[config.mk]
export PLATFORM = ihp-sg13g2
export DESIGN_NAME = wav_dfi_phy_hs_responder
export DESIGN_NICKNAME = d
export VERILOG_FILES = /design/src/rtl/wav_dfi_phy_hs_responder.sv
export SDC_FILE = /design/constraint.sdc
export NUM_CORES = 1
export LEC_CHECK = 0
export ABC_CLOCK_PERIOD_IN_PS = 1200
export BUFFER_PORTS_ARGS = -buffer_cell sg13g2_buf_2
export CAP_MARGIN = 25
export CORE_ASPECT_RATIO = 2
export CORE_MARGIN = 20
export CORE_UTILIZATION = 30
export CTS_CLUSTER_SIZE = 4
export DETAILED_ROUTE_END_ITERATION = 8
export SYNTH_ARGS = -nofsm -noshare
export SYNTH_HDL_FRONTEND = slang
export SYNTH_SLANG_ARGS = --single-unit
[constraint.sdc]
create_clock -name clock -period 1.2 [get_ports clock]
set_input_delay 0 -clock clock [delete_from_list [all_inputs] [get_ports clock]]
set_output_delay 0 -clock clock [all_outputs]
set_load 0.1 [all_outputs]
[src/rtl/wav_dfi_phy_hs_responder.sv]
// wav_dfi_phy_hs_responder
// PHY-side endpoint of the DFI control handshakes driven by the memory controller.
// It acknowledges lp_ctrl/lp_data low-power requests and ctrlupd requests, and it
// raises phyupd requests when the PHY update engine triggers one.
//
// Ports
//   clock, reset              DFI clock, synchronous active-high reset
//   init_start                DFI init in progress; no new handshake is accepted
//   lp_accept_en              CSR enable for acknowledging low-power requests
//   lp_ctrl_req/_wakeup/_ack  control low-power handshake
//   lp_data_req/_wakeup/_ack  data low-power handshake
//   lp_*_wakeup_q             wakeup value captured when the matching ack rises
//   ctrlupd_req/_ack          MC-initiated update handshake
//   upd_start, upd_type       PHY update engine trigger and update type
//   phyupd_req/_type/_ack     PHY-initiated update handshake
//   phyupd_timeout            1-cycle pulse when the MC never acks a phyupd
//   busy                      main handshake FSM is not idle
// All outputs are registered.
module wav_dfi_phy_hs_responder #(
  parameter int LP_ACK_LAT   = 2,
  parameter int CTRLUPD_LAT  = 2,
  parameter int TPHYUPD_RESP = 32,
  parameter int PHYUPD_HOLD  = 16,
  parameter int CW           = 8
) (
  input  logic       clock,
  input  logic       reset,
  input  logic       init_start,
  input  logic       lp_accept_en,
  input  logic       lp_ctrl_req,
  input  logic [5:0] lp_ctrl_wakeup,
  output logic       lp_ctrl_ack,
  input  logic       lp_data_req,
  input  logic [5:0] lp_data_wakeup,
  output logic       lp_data_ack,
  output logic [5:0] lp_ctrl_wakeup_q,
  output logic [5:0] lp_data_wakeup_q,
  input  logic       ctrlupd_req,
  output logic       ctrlupd_ack,
  input  logic       upd_start,
  input  logic [1:0] upd_type,
  output logic       phyupd_req,
  output logic [1:0] phyupd_type,
  input  logic       phyupd_ack,
  output logic       phyupd_timeout,
  output logic       busy
);

  typedef enum logic [1:0] {LP_IDLE, LP_CNT, LP_ACK} lp_state_e;
  typedef enum logic [2:0] {
    ST_IDLE, ST_CU_CNT, ST_CU_ACK, ST_PU_REQ, ST_PU_HOLD, ST_PU_REL
  } st_e;

  // Counters compare against "last count" values so the compare never needs CW+1 bits.
  localparam logic [CW-1:0] LP_LAST   = CW'(LP_ACK_LAT - 1);
  localparam logic [CW-1:0] CU_LAST   = CW'(CTRLUPD_LAT - 1);
  localparam logic [CW-1:0] RESP_LAST = CW'(TPHYUPD_RESP - 1);
  localparam logic [CW-1:0] HOLD_LAST = CW'(PHYUPD_HOLD - 1);

  function automatic logic [CW-1:0] sat_inc(input logic [CW-1:0] v);
    return (&v) ? v : v + 1'b1;
  endfunction

  // Index 0 = lp_ctrl, index 1 = lp_data; both channels run the same independent FSM.
  logic [1:0] lp_req;
  logic [5:0] lp_wk [2];
  assign lp_req   = {lp_data_req, lp_ctrl_req};
  assign lp_wk[0] = lp_ctrl_wakeup;
  assign lp_wk[1] = lp_data_wakeup;

  lp_state_e     lp_state_q [2];
  lp_state_e     lp_state_d [2];
  logic [CW-1:0] lp_cnt_q [2];
  logic [CW-1:0] lp_cnt_d [2];
  logic [5:0]    lp_wk_q [2];
  logic [5:0]    lp_wk_d [2];
  logic [1:0]    lp_ack_q, lp_ack_d;

  st_e           st_q, st_d;
  logic [CW-1:0] cnt_q, cnt_d;
  logic          cu_ack_q, cu_ack_d;
  logic          pu_req_q, pu_req_d;
  logic [1:0]    pu_type_q, pu_type_d;
  logic          timeout_q, timeout_d;
  logic          busy_q, busy_d;

  always_comb begin
    for (int i = 0; i < 2; i++) begin
      lp_state_d[i] = lp_state_q[i];
      lp_cnt_d[i]   = lp_cnt_q[i];
      lp_wk_d[i]    = lp_wk_q[i];
      lp_ack_d[i]   = lp_ack_q[i];
      case (lp_state_q[i])
        LP_IDLE: begin
          if (lp_req[i] && lp_accept_en && !init_start) begin
            // The accepting cycle already counts as the first stable req cycle.
            if (LP_ACK_LAT <= 1) begin
              lp_state_d[i] = LP_ACK;
              lp_ack_d[i]   = 1'b1;
              lp_wk_d[i]    = lp_wk[i];
            end else begin
              lp_state_d[i] = LP_CNT;
              lp_cnt_d[i]   = CW'(1);
            end
          end
        end
        LP_CNT: begin
          if (!lp_req[i]) begin
            lp_state_d[i] = LP_IDLE;
            lp_cnt_d[i]   = '0;
          end else if (lp_cnt_q[i] >= LP_LAST) begin
            lp_state_d[i] = LP_ACK;
            lp_cnt_d[i]   = '0;
            lp_ack_d[i]   = 1'b1;
            lp_wk_d[i]    = lp_wk[i];
          end else begin
            lp_cnt_d[i] = sat_inc(lp_cnt_q[i]);
          end
        end
        LP_ACK: begin
          // lp_accept_en is deliberately ignored here: an ack already given is held.
          if (!lp_req[i]) begin
            lp_state_d[i] = LP_IDLE;
            lp_ack_d[i]   = 1'b0;
          end
        end
        default: begin
          lp_state_d[i] = LP_IDLE;
          lp_cnt_d[i]   = '0;
          lp_ack_d[i]   = 1'b0;
        end
      endcase
    end
  end

  always_comb begin
    st_d      = st_q;
    cnt_d     = cnt_q;
    cu_ack_d  = cu_ack_q;
    pu_req_d  = pu_req_q;
    pu_type_d = pu_type_q;
    timeout_d = 1'b0;
    case (st_q)
      ST_IDLE: begin
        // ctrlupd has priority; a simultaneous upd_start is dropped, not queued.
        if (!init_start) begin
          if (ctrlupd_req) begin
            if (CTRLUPD_LAT <= 1) begin
              st_d     = ST_CU_ACK;
              cu_ack_d = 1'b1;
            end else begin
              st_d  = ST_CU_CNT;
              cnt_d = CW'(1);
            end
          end else if (upd_start) begin
            st_d      = ST_PU_REQ;
            cnt_d     = '0;
            pu_req_d  = 1'b1;
            pu_type_d = upd_type;
          end
        end
      end
      ST_CU_CNT: begin
        if (!ctrlupd_req) begin
          st_d  = ST_IDLE;
          cnt_d = '0;
        end else if (cnt_q >= CU_LAST) begin
          st_d     = ST_CU_ACK;
          cnt_d    = '0;
          cu_ack_d = 1'b1;
        end else begin
          cnt_d = sat_inc(cnt_q);
        end
      end
      ST_CU_ACK: begin
        if (!ctrlupd_req) begin
          st_d     = ST_IDLE;
          cu_ack_d = 1'b0;
        end
      end
      ST_PU_REQ: begin
        // An ack on the final waiting cycle still wins over the timeout.
        if (phyupd_ack) begin
          st_d  = ST_PU_HOLD;
          cnt_d = '0;
        end else if (cnt_q >= RESP_LAST) begin
          st_d      = ST_IDLE;
          cnt_d     = '0;
          pu_req_d  = 1'b0;
          pu_type_d = '0;
          timeout_d = 1'b1;
        end else begin
          cnt_d = sat_inc(cnt_q);
        end
      end
      ST_PU_HOLD: begin
        if (cnt_q >= HOLD_LAST) begin
          st_d      = ST_PU_REL;
          cnt_d     = '0;
          pu_req_d  = 1'b0;
          pu_type_d = '0;
        end else begin
          cnt_d = sat_inc(cnt_q);
        end
      end
      ST_PU_REL: begin
        if (!phyupd_ack) st_d = ST_IDLE;
      end
      default: begin
        st_d      = ST_IDLE;
        cnt_d     = '0;
        cu_ack_d  = 1'b0;
        pu_req_d  = 1'b0;
        pu_type_d = '0;
      end
    endcase
    busy_d = (st_d != ST_IDLE);
  end

  always_ff @(posedge clock) begin
    if (reset) begin
      for (int i = 0; i < 2; i++) begin
        lp_state_q[i] <= LP_IDLE;
        lp_cnt_q[i]   <= '0;
        lp_wk_q[i]    <= '0;
      end
      lp_ack_q  <= '0;
      st_q      <= ST_IDLE;
      cnt_q     <= '0;
      cu_ack_q  <= 1'b0;
      pu_req_q  <= 1'b0;
      pu_type_q <= '0;
      timeout_q <= 1'b0;
      busy_q    <= 1'b0;
    end else begin
      for (int i = 0; i < 2; i++) begin
        lp_state_q[i] <= lp_state_d[i];
        lp_cnt_q[i]   <= lp_cnt_d[i];
        lp_wk_q[i]    <= lp_wk_d[i];
      end
      lp_ack_q  <= lp_ack_d;
      st_q      <= st_d;
      cnt_q     <= cnt_d;
      cu_ack_q  <= cu_ack_d;
      pu_req_q  <= pu_req_d;
      pu_type_q <= pu_type_d;
      timeout_q <= timeout_d;
      busy_q    <= busy_d;
    end
  end

  assign lp_ctrl_ack      = lp_ack_q[0];
  assign lp_data_ack      = lp_ack_q[1];
  assign lp_ctrl_wakeup_q = lp_wk_q[0];
  assign lp_data_wakeup_q = lp_wk_q[1];
  assign ctrlupd_ack      = cu_ack_q;
  assign phyupd_req       = pu_req_q;
  assign phyupd_type      = pu_type_q;
  assign phyupd_timeout   = timeout_q;
  assign busy             = busy_q;

endmodule

# Word-level counts from Yosys, hierarchy flattened
# Memories as Yosys holds them, arrays and structs flattened.
# Cells that the tools add are included.
# Widths: inputs -> output; s select.
# totals
output_inout_bits	20
n_memories	3
ram_bits	32
in_bits	23
reg_bits	19
word_cells	161
# memory_table
memory	depth	width	read_ports	rd_clocked_by_memory_dff	write_ports	line	rtl
lp_cnt_q	2	8	2	0	2	73	logic [CW-1:0] lp_cnt_q [2];
lp_wk_q	2	6	2	0	2	75	logic [5:0] lp_wk_q [2];
lp_state_q	2	2	2	0	2	71	lp_state_e lp_state_q [2];
# classes
reduce_logical	21
addsub	3
n_mux	83
eq_ne	25
bitwise	12
n_lt_le_gt_ge	5
# op_table
op	count
$mux 8	19
$mux 6	8
$pmux 8 s3	2
$pmux 8 s5	1
$mux 2	16
$mux 3	10
$ne 2x2->1 const B	15
$add 8x1->8 const B	3
$ge 8x1->1 const B	3
$reduce_and 8->1	3
$mux 1	19
$pmux 3 s6	1
$pmux 2 s3	2
$reduce_and 4->1	3
$pmux 1 s3	3
$ge 8x4->1 const B	1
$ge 8x5->1 const B	1
$pmux 2 s4	1
$reduce_and 7->1	1
$eq 3x2->1 const B	2
$eq 3x3->1 const B	2
$not 1->1	6
$or 1x1->1	6
$reduce_or 3->1	2
13 further kinds	19

# Longest topological paths before layout
# Gate-level depths: netlist of run 1.
# depth
word_depth	6
mapped_depth	6
mapped_depth_nobuf	5

# Worst setup path after synthesis of run 1
# Ideal clock, no wire load.
# synth_path
path_type	register -> register
start	reg cnt_q[2]
end	reg cnt_q[0]
setup_time_ns	0.121
slack_ns	0.236
path_stages_with_launch	6
n_path_buf	0
required_ns	1.079
synth_period_minus_slack_ns	0.964
arrival_ns	0.843
cell_sequence	dfrbpq_1 and4_2 nand2_2 a21o_2 a221oi_1 nor2b_1
# synth_via
elab_chain_cells	5
elab_cells_between_ends	11
classes_between	3 x order compare; 7 x mux; 1 x reduce/logical
# synth_rtl
item	line	rtl
start, declared	80	logic [CW-1:0] cnt_q, cnt_d;
start signal, assigned	243	cnt_q <= cnt_d;
parallel branches: the longest is 4 deep, another holds $ge 8x1->1	-	
$pmux 8 s5 *	143	case (st_q)
# Every way passes the cells marked *.
# A chain may end at the register's enable or synchronous reset.

# Final worst setup path of run 1
# layout_path
start	reg st_q[1]
end	reg cnt_q[0]
# layout_via
elab_chain_cells	4
elab_cells_between_ends	12
classes_between	7 x eq/ne; 1 x mux; 1 x bitwise; 3 x reduce/logical
# layout_rtl
item	line	rtl
start, declared	79	st_e st_q, st_d;
start signal, assigned	242	st_q <= st_d;
parallel branches: the longest is 4 deep, another holds $pmux 8 s5	-	
# Several ways; the timed one is not identified.

==> flow_metrics.tcl, run 1 <==
set metrics [dict create \
    outcome "finished, final reports clean" \
    drv_fanout 0 \
    pwr-share-comb_pct 8.0 \
    power_frac_clock_pct 33.1 \
    critPathKind "reg -> reg" \
    regToRegStartpoint "st_q[1]" \
    drv_cap 0 \
    p_leak_nw 406 \
    vdd_drop_max_v 0.00870 \
    ys_types 29 \
    synth_simple_gate_area_share_pct 25.6 \
    wl_um 7030 \
    period_share_pct 93.1 \
    die_w_um 114 \
    fin_nets 338 \
    dp_hpwl_um 5560 \
    path_max_fanout 7 \
    drt_iter0_markers 108 \
    synthesis.area_sq_mm 0.00329 \
    p_per_area_mw_per_mm2 617 \
    p_int_mw 2.22 \
    crit_start "st_q[1]" \
    end_kind "register" \
    path_clk_slew_ps 30 \
    clk_latency_ps 170 \
    power_mw 2.69 \
    fin_crit_ps 1120 \
    grt_pass1_vias 1687 \
    core_area_sq_mm 0.0106 \
    drt_pre_antenna_iters 4 \
    setup-tns-final_ps 0 \
    yosysWarnings 1 \
    die_area_sq_mm 0.0215 \
    setup_viol 0 \
    hold_viol 0 \
    slew_viol_final 0 \
    postCtsSetupRepairBufs 0 \
    synthMuxAreaShare_pct 1.65 \
    grt_pass1_wl_um 10900 \
    track_usage_pct 4.83 \
    antenna_left 0 \
    min_path_type "in -> reg" \
    max_slew.worst_pin.slew_ps 293 \
    cts_buffer_depth 2 \
    rsz0062_at_grt "no" \
    crit_chain "buf_1 > or2_1 > nor2_2 > o21ai_1 > a21oi_1 > nor2b_1" \
    initial_core_util_pct 31.0 \
    synthCells 214 \
    synth-compound-area-share_pct 16.1 \
    worstPathBufferInverterCount 1 \
    whs_ps 12.5 \
    drc 0 \
    avgSynthCellArea_sq_um 15.4 \
    worst_setup_path_start_kind "register" \
    fmaxAchievable_mhz 895 \
    max_slew_margin_pct 88.3 \
    n_antenna_cell 0 \
    p_switching_mw 0.468 \
    cts_htree_levels 3 \
    synthXorXnorAreaFrac_pct 0 \
    ios 43 \
    vias_per_cell 5.46 \
    die_h_um 188 \
    cts.sinks 34 \
    drive_gt1_share_pct 18.2 \
    antenna_found_initial 0 \
    wl_per_cell_um 22.0 \
    ys_ff_latch 34 \
    max_stage_delay_ps 260 \
    num_rows 38 \
    grt_overflow 0 \
    skew_ps 2.93 \
    yosysSeqAreaShare_pct 50.6 \
    cpLargestDelayFamily "compound AO/OA/AOI/OAI gates" \
    io_buffer_count 42 \
    vias 1743 \
    cts_tree "done" \
    worstHoldStart "lp_data_req" \
    grt_max_degree 9 \
    arrival_ps 1170 \
    seqPwrFrac_pct 58.8 \
    place_congestion 0.499 \
    crit_path_top_delay_cell "o21ai_1" \
    synth_comb_area_leader "simple AND/OR/NAND/NOR gates" \
    clock_tree.root_cell "buf_8" \
    switching_share_pct 17.4 \
    cts_buffers 9 \
    required_ps 1250 \
    tap_cells 0 \
    area_growth_pct 32.2 \
]
-- cell usage after synthesis --
cell type  instances  share of area (%)
a21oi_1           34                9.4
dfrbpq_1          34                 51
nand2_1           31                6.8
nor2_1            16                3.5
inv_1             14                2.3
o21ai_1           12                3.3
nand2b_1          11                3.0
nor2b_1            8                2.2
nor3_1             7                1.9
buf_1              5                1.1
nand3_1            5                1.4
a22oi_1            4                1.3
or2_1              4                1.1
a221oi_1           3                1.3
and2_1             3               0.83
buf_8              3                2.1
mux2_1             3                1.7
nand4_1            3               0.99
nand3b_1           2               0.77
nor2_2             2               0.66
nor4_1             2               0.66
a21o_1             1               0.39
a21o_2             1               0.44
and3_1             1               0.39
and4_1             1               0.44
and4_2             1               0.50
buf_2              1               0.28
nand2_2            1               0.33
tiehi              1               0.22
-- routing by layer --
metal   vias to the layer above  routed length [um]  part of all wire, %  global-route usage [%]
Metal1                      923                   -                    -                       -
Metal2                      767                4220                   60                    13.9
Metal3                       49                2400                   34                    6.06
Metal4                        4                 367                  5.2                   0.194
Metal5                        -                  28                 0.40                       0
-- repair_timing --
item | CTS | global route
hold endpoints to repair | 14 | 0
hold buffers | 14 | 0
resized for setup | 0 | 1
setup endpoints to repair | 0 | 1
-- power groups by stage --
stage / clock, mW / sequential, mW / combinational, mW
after floorplan: 0 / 1.62 / 0.102
after global placement: 0 / 1.59 / 0.183
after global routing: 0.962 / 1.58 / 0.236
after CTS: 0.918 / 1.58 / 0.213
final: 0.890 / 1.58 / 0.216
after detailed placement: 0 / 1.59 / 0.185
-- stage by stage --
| stage | util, % | cells | setup slack [ps] | instance area, sq um |
|---|---|---|---|---|
| 6_report | 41.0 | 319 | 83.1 | 4350 |
| 5_1_grt | 41.0 | 319 | 2.04 | 4350 |
| 3_3_place_gp | 36.5 | 290 | 115 | 3870 |
| 2_1_floorplan | - | 247 | 236 | 3530 |
| 4_1_cts | 40.9 | 319 | 103 | 4350 |
| 3_5_place_dp | 36.5 | 290 | 109 | 3870 |
-- sequential cells by signal, indices dropped and copies added, names as in the netlist --
signal and count:
lp_wk_q 12, cnt_q 5, lp_state_q 4, st_q 3, lp_ack_q 2, lp_cnt_q 2, phyupd_type 2, busy 1
ctrlupd_ack 1, phyupd_req 1, phyupd_timeout 1
-- logic make-up (layout without fill, tap and decap cells) --
logic type      Yosys count  in the layout
mux                       3              3
flops                    34             34
buf+inv                  23             95
other cells               1             34
compound gates           55             55
simple gates             98             98
-- worst reg2reg max path: cells and delay by family, from the launching register on --
family,cells,stage delay (ps)
AOI/OAI and AO/OA,2,390
and+or+nand+nor,3,260
DFF,1,230
buffers and inverters,1,130
-- cell type report --
class                      count  area (sq um)
inverter                      14          76.2
clock buffer                   9           212
tie                           34           247
clock inverter                 6          32.7
sequential                    34          1670
timing repair buffer          66           684
fill                         694          6270
multi-input combinational    156          1440
-- worst paths after layout --
kind | endpoint | slack (ps) | depth (start not counted)
setup reg to reg | cnt_q[0] | 80 | 6
setup / recovery | cnt_q[0] | 80 | 6
hold / removal | lp_state_q[0][3] | 10 | 3
hold reg to reg | lp_wk_q[0][7] | 290 | 2
-- cells in the final DEF (no fill, tap or decap), types with 3 or more instances in the layout --
master and n:
and2_1 3, nor3_1 6, buf_8 9, nand2_1 31, buf_2 43, nor2_1 16
nand4_1 3, or2_1 4, nand2b_1 11, a21oi_1 34, a221oi_1 3, nor2b_1 8
dfrbpq_1 34, nand3_1 5, dlygate4sd3_1 14, mux2_1 3, inv_1 20, a22oi_1 4
o21ai_1 12, buf_1 9, tiehi 34
Power figures use the tool's default switching activity.
==> run 2: changes to the inputs <==
--- a/config.mk
+++ b/config.mk
@@ -6,13 +6,13 @@
 export NUM_CORES = 1
 export LEC_CHECK = 0
 export ABC_CLOCK_PERIOD_IN_PS = 1200
-export BUFFER_PORTS_ARGS = -buffer_cell sg13g2_buf_2
+export BUFFER_PORTS_ARGS = -buffer_cell sg13g2_buf_4
 export CAP_MARGIN = 25
-export CORE_ASPECT_RATIO = 2
 export CORE_MARGIN = 20
-export CORE_UTILIZATION = 30
+export CORE_UTILIZATION = 50
 export CTS_CLUSTER_SIZE = 4
 export DETAILED_ROUTE_END_ITERATION = 8
+export PLACE_DENSITY = 0.77
 export SYNTH_ARGS = -nofsm -noshare
 export SYNTH_HDL_FRONTEND = slang
 export SYNTH_SLANG_ARGS = --single-unit
==> flow_metrics.tcl, run 2 (synthesized netlist as in run 1, its figures left out) <==
set metrics [dict create \
    outcome "finished, final reports clean" \
    critPathKind "reg -> reg" \
    grt_max_degree 9 \
    max_slew.worst_pin.slew_ps 266 \
    track_usage_pct 6.41 \
    grt_use_metal4_pct 0 \
    die_w_um 121 \
    gr-usage-metal3_pct 9.67 \
    core_area_sq_mm 0.00610 \
    tap_cells 0 \
    fmaxAchievable_mhz 929 \
    drive_gt1_share_pct 17.5 \
    cts.sinks 34 \
    die_h_um 121 \
    num_rows 20 \
    fin_area_sq_mm 0.00457 \
    postCtsSetupRepairBufs 0 \
    fin_nets 344 \
    fin_crit_ps 1080 \
    power_mw 2.37 \
    setup-tns-final_ps 0 \
    initial_core_util_pct 54.0 \
    cts_tree "done" \
    period_share_pct 89.7 \
    drv_cap 0 \
    reg2reg_slack_ps 120 \
    place_congestion 0.491 \
    final.setup.worst_slack_ps 123 \
    grt.busiest_layer "Metal2" \
    end_kind "register" \
    cts_htree_levels 3 \
    dpl_cell_area_sq_mm 0.00412 \
    min_path_type "in -> reg" \
    grt_overflow 0 \
    path_clk_slew_ps 40 \
    dp_hpwl_um 4900 \
    die_area_sq_mm 0.0147 \
    final_cell_mix "buf_4, a21oi_1, dfrbpq_1, tiehi, nand2_1" \
    largest-register "lp_wk_q" \
    worst_setup_path_start_kind "register" \
    reg_top3 "lp_wk_q (12), cnt_q (5), lp_state_q (4)" \
    area_growth_pct 38.8 \
    wl_per_cell_um 19.5 \
    clk_latency_ps 220 \
    nFillCells 281 \
    cts_buffer_depth 2 \
    antenna_left 0 \
    drt_iter0_markers 66 \
    required_ps 1300 \
    ios 43 \
    rsz0062_at_grt "no" \
    slew_viol_final 0 \
    clock_tree.root_cell "buf_4" \
    grt_pass1_wl_um 10300 \
    layout_commonest_cell "buf_4" \
    whs_ps 29.7 \
    post-place-ws_ps 148 \
    arrival_ps 1180 \
    max_slew_margin_pct 89.4 \
    hold_viol 0 \
    use_metal2_pct 16.8 \
    vias 1701 \
    n_antenna_cell 0 \
    setup_viol 0 \
    path_max_fanout 7 \
    p_leak_nw 124 \
    largest_register_ffs 12 \
    io_buffer_count 42 \
    grt_pass1_vias 1782 \
    wl_um 6330 \
    skew_ps 3.45 \
    drc 0 \
    cts_buffers 9 \
    drt_pre_antenna_iters 4 \
    antenna_found_initial 0 \
    drv_fanout 0 \
    vias_per_cell 5.23 \
    vdd_drop_max_v 0.00605 \
    p_per_area_mw_per_mm2 519 \
]
-- run 2: cell types whose count changed in the layout (fill, tap and decap cells not counted) --
cell / change
buf_4: +51
buf_2: -42
buf_8: -9
dlygate4sd3_1: +4
buf_1: +2
nor3_1: +1
nor3_2: -1
-- run 2: timing repair --
item,4_1_cts,5_1_grt
hold buffers,18,0
hold endpoints to repair,22,0
resized for setup,0,0
-- run 2: routing by layer --
| metal | part of all wire, % | vias up | wire (um) |
|---|---|---|---|
| Metal4 | 1.9 | 3 | 119 |
| Metal1 | - | 937 | - |
| Metal5 | 0.16 | - | 10 |
| Metal3 | 42 | 28 | 2690 |
| Metal2 | 55 | 733 | 3510 |
-- run 2: critical path, cell delays in order (launching register included) --
cell,delay [ps]
dfrbpq_1,240
and4_2,250
nand2_2,90
a21o_2,170
a221oi_1,160
nor2b_1,50
-- run 2: report_power, final --
| part | internal [mW] | switching, mW |
|---|---|---|
| sequential | 1.56 | 0.0140 |
| clock | 0.289 | 0.268 |
| combinational | 0.116 | 0.126 |
-- run 2: per-stage QoR --
stage	util [%]	std cells
CTS	75.0	325
global placement	67.5	292
global route	75.0	325
finish	75.0	325
floorplan	-	247
detailed placement	67.5	292
-- run 2: worst paths after layout --
kind,depth (start not counted),endpoint,start
setup / recovery,5,cnt_q[0],cnt_q[2]
hold / removal,5,lp_state_q[0][0],lp_accept_en
setup reg to reg,5,cnt_q[0],cnt_q[2]
hold reg to reg,2,lp_state_q[0][1],lp_state_q[0][1]
-- run 2: area by class of cell --
class	count	area (sq um)	area share, %
Clock buffer	9	131	2.86
Clock inverter	6	32.7	0.714
Inverter	14	76.2	1.67
Multi-Input combinational cell	156	1430	31.2
Sequential cell	34	1670	36.4
Tie cell	34	247	5.40
Timing Repair Buffer	72	992	21.7
==> run 3: changes to the inputs <==
--- a/config.mk
+++ b/config.mk
@@ -5,7 +5,7 @@
 export SDC_FILE = /design/constraint.sdc
 export NUM_CORES = 1
 export LEC_CHECK = 0
-export ABC_CLOCK_PERIOD_IN_PS = 1200
+export ABC_CLOCK_PERIOD_IN_PS = 1180
 export BUFFER_PORTS_ARGS = -buffer_cell sg13g2_buf_4
 export CAP_MARGIN = 25
 export CORE_MARGIN = 20
==> constraint.sdc (replaced) <==
create_clock -name clock -period 1.18 [get_ports clock]
set_input_delay 0 -clock clock [delete_from_list [all_inputs] [get_ports clock]]
set_output_delay 0 -clock clock [all_outputs]
set_load 0.1 [all_outputs]
==> flow_metrics.tcl, run 3 (synthesized netlist as in run 1, its figures left out) <==
set metrics [dict create \
    cts_htree_levels 3 \
    path_clk_slew_ps 40 \
    seqPwrFrac_pct 66.0 \
    final.setup.worst_slack_ps 87.1 \
    cts_buffers 9 \
    r2r-end "cnt_q[0]" \
    fin_nets 347 \
    worst_setup_path_start_kind "register" \
    antenna_found_initial 0 \
    slew_viol_final 0 \
    drv_fanout 0 \
    worstHoldStart "phyupd_ack" \
    grt_pass1_wl_um 11000 \
    pwr-share-comb_pct 10.2 \
    postCtsSetupRepairBufs 0 \
    die_h_um 121 \
    min_path_cells 3 \
    critPathKind "reg -> reg" \
    num_rows 20 \
    whs_ps 19.6 \
    rsz0062_at_grt "no" \
    p_leak_nw 126 \
    r2r_cells 5 \
    track_usage_pct 6.70 \
    largest-register "lp_wk_q" \
    initial_core_util_pct 54.0 \
    max_slew.worst_pin.slew_ps 308 \
    skew_ps 6.09 \
    max_slew_margin_pct 87.7 \
    cts_buffer_depth 2 \
    p_switching_mw 0.431 \
    wl_um 6750 \
    fin_area_sq_mm 0.00459 \
    final_cells 328 \
    io_buffer_count 42 \
    min_to "st_q[2]" \
    hold_viol 0 \
    fin_crit_ps 1090 \
    n_antenna_cell 0 \
    dp_hpwl_um 4970 \
    regToRegStartpoint "cnt_q[1]" \
    setup_viol 0 \
    final_cell_mix "buf_4, a21oi_1, dfrbpq_1, tiehi, nand2_1" \
    cts_tree "done" \
    place_congestion 0.494 \
    die_area_sq_mm 0.0147 \
    grt_overflow 0 \
    drt_pre_antenna_iters 4 \
    required_ps 1280 \
    outcome "finished, final reports clean" \
    die_w_um 121 \
    arrival_ps 1190 \
    end_kind "register" \
    core_area_sq_mm 0.00610 \
    switching_share_pct 17.7 \
    antenna_left 0 \
    drv_cap 0 \
    path_max_fanout 7 \
    dp_cells 296 \
    wl_per_cell_um 20.6 \
    drt_iter0_markers 71 \
    dpl_cell_area_sq_mm 0.00414 \
    p_int_mw 2.00 \
    p_per_area_mw_per_mm2 529 \
    reg_top3 "lp_wk_q (12), cnt_q (5), lp_state_q (4)" \
    post-place-ws_ps 102 \
    layout_commonest_cell "buf_4" \
    vias 1709 \
    clk_latency_ps 220 \
    vdd_drop_max_v 0.00493 \
    reg2reg_slack_ps 90 \
    min_path_type "in -> reg" \
    area_growth_pct 39.4 \
    tap_cells 0 \
    grt_pass1_vias 1884 \
    clock_tree.root_cell "buf_4" \
    power_frac_clock_pct 23.8 \
    fmaxAchievable_mhz 915 \
    grt_max_degree 9 \
    period_share_pct 92.6 \
    largest_register_ffs 12 \
    vias_per_cell 5.21 \
    drc 0 \
    ios 43 \
    drive_gt1_share_pct 17.4 \
    cts.sinks 34 \
    nFillCells 275 \
    setup-tns-final_ps 0 \
]
==> run 3: worst max path at each step <==
stage | start | endpoint | slack [ps] | cells past startpoint
after global placement | lp_state_q[0][0] | lp_wk_q[0][3] | 140 | 5
after detailed placement | cnt_q[0] | cnt_q[0] | 100 | 5
after global routing | st_q[2] | cnt_q[3] | 30 | 6
after CTS | cnt_q[0] | cnt_q[0] | 90 | 5
after floorplan | cnt_q[2] | cnt_q[0] | 220 | 5
final | cnt_q[1] | cnt_q[0] | 90 | 5
==> run 3: repair_timing <==
action,CTS,global route
endpoints found under the hold margin,23,0
hold buffers,17,0
setup endpoints to repair,0,4
resized for setup,0,1
==> run 3: power by group through the flow <==
stage / Combinational [mW] / Clock, mW / Sequential [mW]
after floorplan: 0.103 / 0 / 1.65
after global placement: 0.205 / 0 / 1.62
after detailed placement: 0.205 / 0 / 1.62
after CTS: 0.241 / 0.590 / 1.60
after global routing: 0.269 / 0.633 / 1.60
final: 0.247 / 0.579 / 1.60
==> run 3: area by class of cell <==
| class | count | area, sq um | area share, % |
|---|---|---|---|
| sequential | 34 | 1670 | 36.3 |
| multi-input combinational | 156 | 1440 | 31.3 |
| timing repair buffer | 75 | 1000 | 21.9 |
| tie | 34 | 247 | 5.38 |
| clock buffer | 9 | 131 | 2.85 |
| inverter | 14 | 76.2 | 1.66 |
| clock inverter | 6 | 32.7 | 0.711 |
==> run 3: per-stage QoR <==
step                util (%)  total power, mW
floorplan                  -             1.75
global placement        67.9             1.83
detailed placement      67.9             1.83
CTS                     75.2             2.43
global route            75.3             2.51
finish                  75.3             2.43
==> run 3: routing by layer <==
layer	track usage [%]	wire [um]	up-vias
Metal3	9.85	2740	22
Metal4	0	81	0
Metal1	-	-	945
Metal5	0	0	-
Metal2	18.0	3920	742
==> run 3: critical path, cell delays in order, from the launching register on <==
cell,delay (ps)
dfrbpq_1,230
and4_2,230
nand2_2,90
a21o_2,180
a221oi_1,190
nor2b_1,60
